==> config.mk <==
export PLATFORM = asap7
export DESIGN_NAME = muldiv_hilo_seq
export DESIGN_NICKNAME = d
export VERILOG_FILES = /design/src/rtl/muldiv_hilo_seq.sv
export SDC_FILE = /design/constraint.sdc
export NUM_CORES = 1
export LEC_CHECK = 0
export BUFFER_PORTS_ARGS = -buffer_cell BUFx4_ASAP7_75t_R
export CORE_ASPECT_RATIO = 2
export CORE_MARGIN = 3
export CORE_UTILIZATION = 40
export CORNER = TC
export CTS_BUF_LIST = BUFx8_ASAP7_75t_R
export CTS_CLUSTER_SIZE = 14
export DETAILED_ROUTE_END_ITERATION = 8
export PLACE_DENSITY_LB_ADDON = 0.05
export REMOVE_ABC_BUFFERS = 1
export SLEW_MARGIN = 10
export SYNTH_ARGS = -nofsm -noshare
export SYNTH_HDL_FRONTEND = slang
export SYNTH_SLANG_ARGS = --single-unit
==> constraint.sdc <==
# times in ps, capacitances in fF
create_clock -name clk -period 780 [get_ports clk]
set_input_delay 78 -clock clk [delete_from_list [all_inputs] [get_ports clk]]
set_output_delay 78 -clock clk [all_outputs]
set_load 0.5 [all_outputs]
==> src/rtl/muldiv_hilo_seq.sv <==
// Iterative MIPS multiply/divide unit owning HI/LO: 1 bit/cycle shift-add multiply and
// restoring divide on magnitudes, sign fix-up in a final cycle, plus single-cycle MTHI/MTLO.
module muldiv_hilo_seq #(
  parameter int WIDTH = 32
) (
  input  logic             clk,
  input  logic             rst_n,
  input  logic             start,
  input  logic [2:0]       op,
  input  logic [WIDTH-1:0] a,
  input  logic [WIDTH-1:0] b,
  input  logic             cancel,
  output logic             busy,
  output logic             done,
  output logic             div_zero,
  output logic [WIDTH-1:0] hi,
  output logic [WIDTH-1:0] lo,
  output logic [1:0]       dbg_state
);

  localparam int CW = $clog2(WIDTH + 1);

  typedef enum logic [1:0] {S_IDLE, S_MUL, S_DIV, S_FIX} state_t;

  // Handshake: start is a request accepted only on an edge where busy=0 and cancel=0;
  // the unit owns the operation until done pulses (or cancel/reset abort it).
  state_t            state;
  logic [CW-1:0]     cnt;
  logic [2*WIDTH-1:0] acc;
  logic [WIDTH-1:0]  dvs;
  logic [WIDTH-1:0]  a_orig;
  logic              sign_q;
  logic              sign_r;
  logic              dz_q;
  logic              is_div;

  logic              signed_op;
  logic [WIDTH-1:0]  a_mag;
  logic [WIDTH-1:0]  b_mag;
  logic [WIDTH:0]    mul_sum;
  logic [WIDTH:0]    div_shift;
  logic [WIDTH:0]    div_trial;
  logic [2*WIDTH-1:0] mul_next;
  logic [2*WIDTH-1:0] div_next;
  logic [2*WIDTH-1:0] prod_fix;
  logic [WIDTH-1:0]  quo_fix;
  logic [WIDTH-1:0]  rem_fix;

  assign dbg_state = state;

  always_comb begin
    signed_op = ~op[0];
    a_mag     = (signed_op && a[WIDTH-1]) ? -a : a;
    b_mag     = (signed_op && b[WIDTH-1]) ? -b : b;

    // Multiply: acc = {partial high, remaining multiplier bits}, shifted right each step.
    mul_sum  = {1'b0, acc[2*WIDTH-1:WIDTH]} + (acc[0] ? {1'b0, dvs} : '0);
    mul_next = {mul_sum, acc[WIDTH-1:1]};

    // Divide: acc = {remainder, dividend bits / quotient bits}; remainder < divisor always,
    // so a borrow out of bit WIDTH means the trial subtraction must be undone.
    div_shift = {acc[2*WIDTH-1:WIDTH], acc[WIDTH-1]};
    div_trial = div_shift - {1'b0, dvs};
    div_next  = {(div_trial[WIDTH] ? div_shift[WIDTH-1:0] : div_trial[WIDTH-1:0]),
                 acc[WIDTH-2:0], ~div_trial[WIDTH]};

    prod_fix = sign_q ? -acc : acc;
    quo_fix  = sign_q ? -acc[WIDTH-1:0] : acc[WIDTH-1:0];
    rem_fix  = sign_r ? -acc[2*WIDTH-1:WIDTH] : acc[2*WIDTH-1:WIDTH];
  end

  always_ff @(posedge clk or negedge rst_n) begin
    if (!rst_n) begin
      state    <= S_IDLE;
      cnt      <= '0;
      acc      <= '0;
      dvs      <= '0;
      a_orig   <= '0;
      sign_q   <= 1'b0;
      sign_r   <= 1'b0;
      dz_q     <= 1'b0;
      is_div   <= 1'b0;
      busy     <= 1'b0;
      done     <= 1'b0;
      div_zero <= 1'b0;
      hi       <= '0;
      lo       <= '0;
    end else begin
      done     <= 1'b0;
      div_zero <= 1'b0;
      case (state)
        S_IDLE: begin
          if (start && !cancel) begin
            case (op)
              3'b000, 3'b001: begin
                state  <= S_MUL;
                busy   <= 1'b1;
                cnt    <= '0;
                acc    <= {{WIDTH{1'b0}}, b_mag};
                dvs    <= a_mag;
                sign_q <= signed_op & (a[WIDTH-1] ^ b[WIDTH-1]);
                sign_r <= 1'b0;
                dz_q   <= 1'b0;
                is_div <= 1'b0;
              end
              3'b010, 3'b011: begin
                state  <= S_DIV;
                busy   <= 1'b1;
                cnt    <= '0;
                acc    <= {{WIDTH{1'b0}}, a_mag};
                dvs    <= b_mag;
                a_orig <= a;
                sign_q <= signed_op & (a[WIDTH-1] ^ b[WIDTH-1]);
                sign_r <= signed_op & a[WIDTH-1];
                dz_q   <= (b == '0);
                is_div <= 1'b1;
              end
              3'b100:  hi <= a;
              3'b101:  lo <= a;
              default: ;
            endcase
          end
        end
        S_MUL, S_DIV: begin
          if (cancel) begin
            state <= S_IDLE;
            busy  <= 1'b0;
            cnt   <= '0;
          end else if (cnt == CW'(WIDTH)) begin
            state <= S_FIX;
          end else begin
            acc <= (state == S_MUL) ? mul_next : div_next;
            cnt <= cnt + 1'b1;
          end
        end
        S_FIX: begin
          state <= S_IDLE;
          busy  <= 1'b0;
          cnt   <= '0;
          if (!cancel) begin
            done <= 1'b1;
            if (!is_div) begin
              {hi, lo} <= prod_fix;
            end else if (dz_q) begin
              hi       <= a_orig;
              lo       <= '1;
              div_zero <= 1'b1;
            end else begin
              hi <= rem_fix;
              lo <= quo_fix;
            end
          end
        end
        default: begin
          state <= S_IDLE;
          busy  <= 1'b0;
        end
      endcase
    end
  end

endmodule

==> results.cfg, run 1 <==
[clock_network]
cts_resized = 0
clk_latency_ps = 90
cts_sinks = 207
clock_path_buffers = 3
path_clk_slew_ps = 19
cts_post_setup_buffers_inserted = 0
clock-root-buffer = BUFx8
htree_num_levels = 1
cts_made_buffers = 26
cts_tree = built

[timing]
slew_headroom_pct = 11.0
slew_viol_final = 0
rsz0062_at_grt = false
skew_ps = 7.00
finalWorstSetupSlack_ps = 157
post-route-period-util_pct = 79.9
max_freq_mhz = 1600
hold_viol_final = 0
worstMarginPinSlew_ps = 285
layout_min_cycle_time_ps = 623
setup_viol = 0

[placement]
hpwlAfterDp_um = 8570
gp_congestion = 0.645
place_ws_ps = 174
port_buffers = 139

[setup_path]
cp_max_fo = 23
path_cells = INVx1, OA211x2, OA21x2, OA21x2, OR4x1, OA211x2, NAND3x1, BUFx6f, AND2x2, XNOR2x2, AO222x2
cp_top_family = compound AO/OA/AOI/OAI gates
worstSetupPathType = reg -> reg
crit_buf_inv = 2
critPathRequiredTime_ps = 860
worstSetupStartpointType = flip-flop
end_kind = flip-flop
crit_slowest_cell = DFFASRHQNx1
crit_path_max_incr_delay_ps = 118
arrival_ps = 703

[final_layout]
drive_above_1_share_pct = 39.3
syn2layout_area_growth_pct = 9.08
final_util_pct = 44.1
n_antenna_cell = 0
nets = 2782
fillerInstances = 4137

[floorplan]
start_util_pct = 40.5
die_h_um = 45.5
core-area_um2 = 772
die_w_um = 25.8
ios = 140
dieArea_mm2 = 0.00117
row_count = 145

[power_and_ir_drop]
leakagePower_nw = 266
ir_worst_vdd_mv = 2.28
power_density_mw_per_mm2 = 9750

[routing]
vias_per_cell = 8.67
drt-pass1-iter-count = 5
drt_iter0_markers = 658
wire_per_inst_um = 3.66
vias = 26176
ant_nets = 0
wl_um = 11000
drc = 0

[logic_synthesis]
syn_area_um2 = 312
ys_warn_count = 1
yosysSeqAreaShare_pct = 25.1
ys_ff_latch = 207
synthDistinctLibCells = 42
synth.avg_cell_area_um2 = 0.125
syn_inst = 2491

[global_routing]
grt_usage_pct = 10.8
grt-ovfl-total = 0
grt_pass1_vias = 23408
grt_max_degree = 87
grt_pass1_wl_um = 15500

[status]
outcome = complete, no violations

[job]
drv_cap = 0

[hold_path]
hold_path_class = in -> async
==> synthesized netlist by cell type, drive strengths merged <==
| master | count | area [um2] |
|---|---|---|
| DFFASRHQN | 207 | 78.5 |
| NAND2 | 111 | 9.71 |
| FA | 2 | 0.408 |
| INV | 197 | 8.62 |
| NOR2 | 102 | 8.92 |
| AO221 | 36 | 5.25 |
| AOI21 | 81 | 9.45 |
| NAND3 | 6 | 0.962 |
| OAI21 | 52 | 6.07 |
| MAJ | 39 | 5.12 |
| AND3 | 89 | 7.79 |
| OA22 | 27 | 3.94 |
| BUF | 204 | 14.9 |
| OR2 | 87 | 7.61 |
| OA221 | 1 | 0.233 |
| OR5 | 15 | 1.75 |
| OA33 | 4 | 0.583 |
| AO21 | 243 | 21.3 |
| OA211 | 109 | 12.7 |
| AOI211 | 9 | 1.57 |
| AND2 | 142 | 12.4 |
| XOR2 | 33 | 5.29 |
| AO22 | 26 | 3.41 |
| AO31 | 6 | 1.40 |
| AOI221 | 3 | 0.612 |
| OR3 | 121 | 10.6 |
| TIEHI | 1 | 0.0437 |
| OAI22 | 13 | 1.90 |
| XNOR2 | 210 | 33.7 |
| AO211 | 4 | 0.933 |
| NOR3 | 5 | 0.802 |
| OR4 | 25 | 2.55 |
| OA21 | 137 | 14.0 |
| OA222 | 6 | 1.05 |
| AND5 | 18 | 2.10 |
| AND4 | 45 | 4.59 |
| OA31 | 8 | 1.75 |
| AO222 | 30 | 5.25 |
| AO32 | 26 | 3.03 |
| AOI22 | 11 | 1.60 |
==> path summary, 6_finish.rpt <==
path                            depth (start not counted)                 from                     end  slack [ps]
worst max-delay path                                   11  acc[56]$_DFFE_PN0P_     acc[32]$_DFFE_PN0P_         157
worst max register to register                         11  acc[56]$_DFFE_PN0P_     acc[32]$_DFFE_PN0P_         157
max in group asynchronous                               5                rst_n      lo[27]$_DFFE_PN0P_         529
worst min register to register                          1   hi[24]$_DFFE_PN0P_      hi[24]$_DFFE_PN0P_          57
worst min-delay path                                    3                rst_n     acc[35]$_DFFE_PN0P_          18
min in group clk                                        2                a[12]  a_orig[12]$_DFFE_PN0P_          22
==> worst reg2reg max path, stage delays in order (launching register included) <==
cell and delay (ps):
DFFASRHQNx1 118, INVx1 67, OA211x2 52, OA21x2 27
OA21x2 30, OR4x1 36, OA211x2 40, NAND3x1 70
BUFx6f 50, AND2x2 47, XNOR2x2 34, AO222x2 41
==> logic make-up after synthesis <==
group           after synthesis  synth area share (%)
buf+inv                     401                  7.53
fa+ha+maj                    41                  1.77
xor+xnor                    243                  12.5
other cells                   1                0.0140
flops                       207                  25.1
simple gates                766                  22.3
compound gates              832                  30.7
==> cells in the final DEF, fill, tap and decap left out, drive strengths merged, types with 5 or more instances in the layout <==
cell type and n:
OA211 109, AOI21 81, OA31 8, AO21 243
OR2 87, AND5 18, OA21 137, NOR3 5
OR3 121, OAI22 13, DFFASRHQN 207, MAJ 39
NAND3 6, AO22 26, XNOR2 210, AOI211 9
AO32 26, XOR2 33, OAI21 52, OR4 25
NOR2 102, AND4 45, AO222 30, OR5 15
OA222 6, AOI22 11, AO31 6, AND2 142
OA22 27, INV 214, AND3 89, BUF 218
TIEHI 207, NAND2 111, AO221 36
==> layer usage <==
metal / GRT usage, % / vias up / wire (um)
M1: - / 9107 / -
M2: 20.1 / 15151 / 3530
M3: 25.2 / 1617 / 5990
M4: 2.44 / 301 / 891
M5: 3.91 / 0 / 627
M6: 0 / 0 / 0
M7: 0 / - / 0
==> power by group <==
| part | switching [mW] | internal (mW) | leakage [nW] |
|---|---|---|---|
| registers | 0.244 | 0.515 | 35.6 |
| clock network | 0.134 | 0.136 | 8.19 |
| logic | 1.12 | 1.17 | 222 |
==> state kept, by name (all words and copies together), names as in the netlist, 2 cells and up <==
signal,count
dbg_state,2
hi,32
acc,64
dvs,32
lo,32
a_orig,32
cnt,6
==> metrics by stage <==
stage / power, mW / instances / area (um2) / hold slack (ps) / TNS, ps
6_report: 3.32 / 3018 / 341 / 17.8 / 0
3_5_place_dp: 3.03 / 2968 / 334 / 57.6 / 0
5_1_grt: 3.42 / 3018 / 341 / 11.9 / 0
3_3_place_gp: 3.02 / 2968 / 334 / 57.0 / 0
2_1_floorplan: 2.54 / 2493 / 306 / 55.2 / -1223
4_1_cts: 3.30 / 3016 / 340 / 14.3 / 0
==> cell type report <==
class	count	area [um2]	share of cell area, %
clock buffers	30	5.25	1.54
well taps	290	8.46	2.48
multi-input cells	1882	210	61.7
repair buffers	188	19.4	5.70
clock inverters	17	1.08	0.317
tie cells	207	9.05	2.66
inverters	197	8.62	2.53
flip-flops and latches	207	78.5	23.0
==> timing repair <==
item                                    in CTS  in global routing
hold buffers                                 1                  1
endpoints found under the setup margin       0                  0
endpoints found under the hold margin        7                  2
Note: power is estimated with default switching activity, not from simulation.
==> run 2, diff against run 1 <==
==> constraint.sdc (replaced) <==
# times in ps, capacitances in fF
create_clock -name clk -period 580 [get_ports clk]
set_input_delay 58 -clock clk [delete_from_list [all_inputs] [get_ports clk]]
set_output_delay 58 -clock clk [all_outputs]
set_load 0.5 [all_outputs]
==> results.cfg, run 2 (synthesized netlist as in run 1, its figures left out) <==
[status]
outcome = complete, no violations

[floorplan]
core-area_um2 = 772
die_h_um = 45.5
row_count = 145
ios = 140
die_w_um = 25.8
dieArea_mm2 = 0.00117
start_util_pct = 40.5

[routing]
drt_iter0_markers = 779
wire_per_inst_um = 3.66
ant_nets = 0
wl_um = 11400
drt-pass1-iter-count = 5
m4_length_um = 935
wl_m2_um = 3570
vias_per_cell = 8.66
vias = 26847
drc = 0
wl_m3_um = 6340

[setup_path]
worstSetupStartpoint = dvs[0]$_DFFE_PN0P_
worstSetupPathType = reg -> reg
arrival_ps = 601
r2r_start = dvs[0]$_DFFE_PN0P_
reg2reg_slack_ps = 64
reg2reg_to = acc[32]$_DFFE_PN0P_
end_kind = flip-flop
worstSetupStartpointType = flip-flop
cp_max_fo = 37
r2r_cells = 13
critPathRequiredTime_ps = 664

[clock_network]
cts_tree = built
clk_latency_ps = 92
clock_path_buffers = 3
clock-root-buffer = BUFx8
cts_sinks = 207
path_clk_slew_ps = 17
cts_made_buffers = 27
htree_num_levels = 1

[final_layout]
syn2layout_area_growth_pct = 11.5
n_antenna_cell = 0
layout_commonest_cell = AO21x1
design_area_um2 = 348
fin_cells = 3101
top_register = acc
nets = 2864
final_cell_mix = AO21x1, XNOR2x2, DFFASRHQNx1, TIEHIx1, INVx1
largest_reg_flops = 64
drive_above_1_share_pct = 41.1

[placement]
dpl_cell_area_um2 = 339
gp_congestion = 0.637
hpwlAfterDp_um = 8910
dp.cells = 3028
place_ws_ps = 37.3
port_buffers = 139

[timing]
worstMarginPinSlew_ps = 253
rsz0062_at_grt = false
finalWorstSetupSlack_ps = 63.5
layout_min_cycle_time_ps = 516
fin_tns_setup_ps = 0
hold_viol_final = 0
skew_ps = 10.3
slew_viol_final = 0
setup_viol = 0
max_freq_mhz = 1940
slew_headroom_pct = 20.8
post-route-period-util_pct = 89.0

[global_routing]
grt_usage_pct = 11.1
grt-ovfl-total = 0
grt_pass1_vias = 23934
grt_max_degree = 79
grt_pass1_wl_um = 15800

[job]
drv_cap = 0

[power_and_ir_drop]
leakagePower_nw = 278
power_density_mw_per_mm2 = 13100
ir_worst_vdd_mv = 5.64

[hold_path]
holdPathEnd = sign_q$_DFFE_PN0P_
hold_path_class = in -> reg
worstHoldStart = op[0]
whs_path_depth = 3
-- run 2: changes by cell type in the layout (fill, tap and decap cells not counted) --
cell    delta
BUFx3     +54
BUFx24     +1
INVx5      -2
INVx4      -2
INVx3      +1
BUFx8      +3
INVx2      +2
BUFx6f     +8
BUFx10     -2
BUFx2     +20
-- run 2: layout make-up --
type,count,area (um2)
Fill cell,4161,423
Multi-Input combinational cell,1882,210
Inverter,197,8.62
Tap cell,290,8.46
Clock inverter,16,0.889
Clock buffer,33,5.77
Timing Repair Buffer,269,26.8
Tie cell,207,9.05
Sequential cell,207,78.5
-- run 2: layer usage --
| metal | vias up | part of all wire, % | GRT usage [%] |
|---|---|---|---|
| M2 | 15552 | 31 | 20.5 |
| M3 | 1728 | 56 | 26.7 |
| M6 | 2 | 0 | 0 |
| M1 | 9272 | - | - |
| M5 | 2 | 4.4 | 3.14 |
| M4 | 291 | 8.2 | 2.47 |
| M7 | - | 0.11 | 0.104 |
-- run 2: worst max path at each step --
| stage | slack [ps] | endpoint | cells past startpoint |
|---|---|---|---|
| after floorplan | -298 | acc[54]$_DFFE_PN0P_ | 10 |
| after global placement | 40 | acc[31]$_DFFE_PN0P_ | 11 |
| final | 64 | acc[32]$_DFFE_PN0P_ | 13 |
| after global routing | 51 | acc[32]$_DFFE_PN0P_ | 13 |
| after CTS | 64 | acc[40]$_DFFE_PN0P_ | 13 |
| after detailed placement | 37 | acc[31]$_DFFE_PN0P_ | 11 |
-- run 2: repair_timing --
item | 4_1_cts | 5_1_grt
setup buffers | 0 | 0
hold buffers | 22 | 0
resized for setup | 0 | 0
hold endpoints to repair | 88 | 0
-- run 2: report_power, final --
group          internal [mW]  switching [mW]
clock                  0.198           0.177
combinational           1.62            1.63
sequential             0.693           0.235
total                   2.51            2.05
-- run 2: critical path: stages (launching register included) --
cell         delay [ps]
DFFASRHQNx1          72
INVx1                23
AND2x2               26
FAx1                 26
MAJx2                41
OA211x2              39
OA21x2               32
OR3x1                40
AO21x1               31
NAND3x1              17
BUFx6f               39
AND2x2               34
XNOR2x2              34
AO222x2              41
-- run 2: per-stage QoR --
stage	util [%]	hold slack, ps	total power, mW
5_1_grt	45.1	0.411	4.70
6_report	45.1	7.26	4.56
3_3_place_gp	44.0	57.3	4.14
4_1_cts	45.0	0.00337	4.54
3_5_place_dp	44.0	57.7	4.15
2_1_floorplan	-	36.8	3.42
==> run 3, diff against run 2 <==
--- a/config.mk
+++ b/config.mk
@@ -5,6 +5,7 @@
 export SDC_FILE = /design/constraint.sdc
 export NUM_CORES = 1
 export LEC_CHECK = 0
+export ABC_AREA = 1
 export BUFFER_PORTS_ARGS = -buffer_cell BUFx4_ASAP7_75t_R
 export CORE_ASPECT_RATIO = 2
 export CORE_MARGIN = 3
==> results.cfg, run 3 <==
[final_layout]
drive_above_1_share_pct = 24.4
syn2layout_area_growth_pct = 10.1
n_antenna_cell = 0
nets = 3367
largest_reg_flops = 64
final_cell_mix = INVx1, NOR2x1, AO21x1
multiInputGateArea_um2 = 237
layout_commonest_cell = INVx1
top_register = acc
fillerInstances = 4719
fin_cells = 3619
seqCellArea_um2 = 78.5

[clock_network]
clk_latency_ps = 92
cts_post_setup_buffers_inserted = 0
clock_path_buffers = 3
cts_tree = built
path_clk_slew_ps = 17
cts_made_buffers = 26
cts_sinks = 207
htree_num_levels = 1
clock-root-buffer = BUFx8
cts_resized = 0

[setup_path]
r2r_start = acc[0]$_DFFE_PN0P_
r2r_cells = 13
critPathRequiredTime_ps = 644
worstSetupStartpointType = flip-flop
cp_max_fo = 49
worstSetupPathType = reg -> reg
arrival_ps = 576
end_kind = flip-flop
reg2reg_to = acc[61]$_DFFE_PN0P_
reg2reg_slack_ps = 68

[timing]
hold_viol_final = 0
finalWorstSetupSlack_ps = 67.8
post-route-period-util_pct = 88.3
slew_viol_final = 0
slew_headroom_pct = 29.2
layout_min_cycle_time_ps = 512
max_freq_mhz = 1950
worstMarginPinSlew_ps = 227
skew_ps = 10.5
rsz0062_at_grt = false
setup_viol = 0

[logic_synthesis]
synth_area_leaders = DFFASRHQNx1, NOR2x1, AOI21x1
yosysMostFrequentCell = INVx1
syn_area_um2 = 347
yosysSeqAreaShare_pct = 22.6
synth_top_flop_cell = DFFASRHQNx1
syn_inst = 2983
synth_common_cells = INVx1, NOR2x1, AO21x1
async_flop_share_pct = 100
synth_top_cell_by_area = DFFASRHQNx1
ys_ff_latch = 207
synth.avg_cell_area_um2 = 0.116
synthDistinctLibCells = 46
ys_warn_count = 1
synth_top_area_share_pct = 22.6

[routing]
vias_per_cell = 8.01
drc = 0
drt-pass1-iter-count = 4
drt_iter0_markers = 471
wl_um = 13300
wire_per_inst_um = 3.68
ant_nets = 0
vias = 28971

[power_and_ir_drop]
power_density_mw_per_mm2 = 13300
ir_worst_vdd_mv = 4.05
leakagePower_nw = 280

[global_routing]
grt_pass1_wl_um = 18300
grt_pass1_vias = 26356
grt_max_degree = 99
grt-ovfl-total = 0
grt_usage_pct = 12.0

[placement]
place_ws_ps = 96.3
port_buffers = 139
dp.cells = 3540
gp_congestion = 0.695
hpwlAfterDp_um = 11100

[job]
drv_cap = 0

[floorplan]
core-area_um2 = 859
dieArea_mm2 = 0.00128
start_util_pct = 40.4
row_count = 153
ios = 140
die_w_um = 26.8
die_h_um = 47.7

[status]
outcome = complete, no violations

[hold_path]
hold_path_class = in -> async
run 3: routing by layer:
| metal | global-route usage, % | up-vias | wire (um) |
|---|---|---|---|
| M6 | 0.00946 | 6 | 1 |
| M1 | - | 10292 | - |
| M5 | 6.22 | 8 | 1090 |
| M2 | 19.8 | 16468 | 3750 |
| M4 | 2.16 | 386 | 951 |
| M3 | 29.0 | 1811 | 7480 |
| M7 | 0.398 | - | 51 |
run 3: how the worst max path moves through the flow:
stage                                  start             endpoint  slack, ps
finish                    acc[0]$_DFFE_PN0P_  acc[61]$_DFFE_PN0P_         68
global route              acc[0]$_DFFE_PN0P_  acc[61]$_DFFE_PN0P_         66
CTS                       acc[0]$_DFFE_PN0P_  acc[61]$_DFFE_PN0P_         88
detailed placement        acc[0]$_DFFE_PN0P_  acc[52]$_DFFE_PN0P_         96
global placement          acc[0]$_DFFE_PN0P_  acc[52]$_DFFE_PN0P_         99
floorplan           dbg_state[1]$_DFFE_PN0P_  acc[12]$_DFFE_PN0P_       -527
run 3: cell type report:
| type | instances | area share, % |
|---|---|---|
| clock inverters | 13 | 0.255 |
| multi-input cells | 2203 | 62.0 |
| well taps | 306 | 2.33 |
| clock buffers | 34 | 1.56 |
| inverters | 409 | 4.75 |
| repair buffers | 240 | 6.27 |
| flip-flops and latches | 207 | 20.5 |
| tie cells | 207 | 2.37 |
run 3: cells by family (layout without fill, tap and decap cells):
family	Yosys count	in the layout	share of synthesized area [%]
compound gates	1054	1054	33.6
flops	207	207	22.6
fa+ha+maj	8	8	0.344
xor+xnor	186	186	8.59
buf+inv	572	696	9.16
simple gates	955	955	25.7
other cells	1	207	0.0126
run 3: worst max-delay path, cell delays in order (launching register included):
cell,delay (ps)
DFFASRHQNx1,84
BUFx6f,41
NOR2x1,45
XOR2x2,53
NAND2x1,21
INVx1,25
AND2x2,33
NAND2x1,13
AOI21x1,30
AOI21x1,23
AND2x2,26
NOR2x1,15
NOR2x1,18
OAI21x1,13
run 3: metrics by stage:
stage | hold slack (ps) | total power [mW] | setup TNS, ps | area [um2] | util (%)
2_1_floorplan | 36.8 | 3.85 | -45508 | 343 | -
6_report | 8.77 | 5.08 | 0 | 382 | 44.5
5_1_grt | 2.04 | 5.24 | 0 | 382 | 44.5
3_5_place_dp | 57.0 | 4.65 | 0 | 372 | 43.4
3_3_place_gp | 56.4 | 4.65 | 0 | 372 | 43.4
4_1_cts | 1.05 | 5.05 | 0 | 382 | 44.4
run 3: repair_timing:
item,CTS,global route
endpoints found under the hold margin,116,9
setup endpoints to repair,0,0
hold buffers,29,1
run 3: power breakdown:
part	leakage, nW	switching (mW)	total (mW)	internal [mW]
sequential	36.6	0.231	0.930	0.699
combinational	235	2.25	3.77	1.52
clock	8.80	0.178	0.382	0.203
total	280	2.65	5.08	2.42
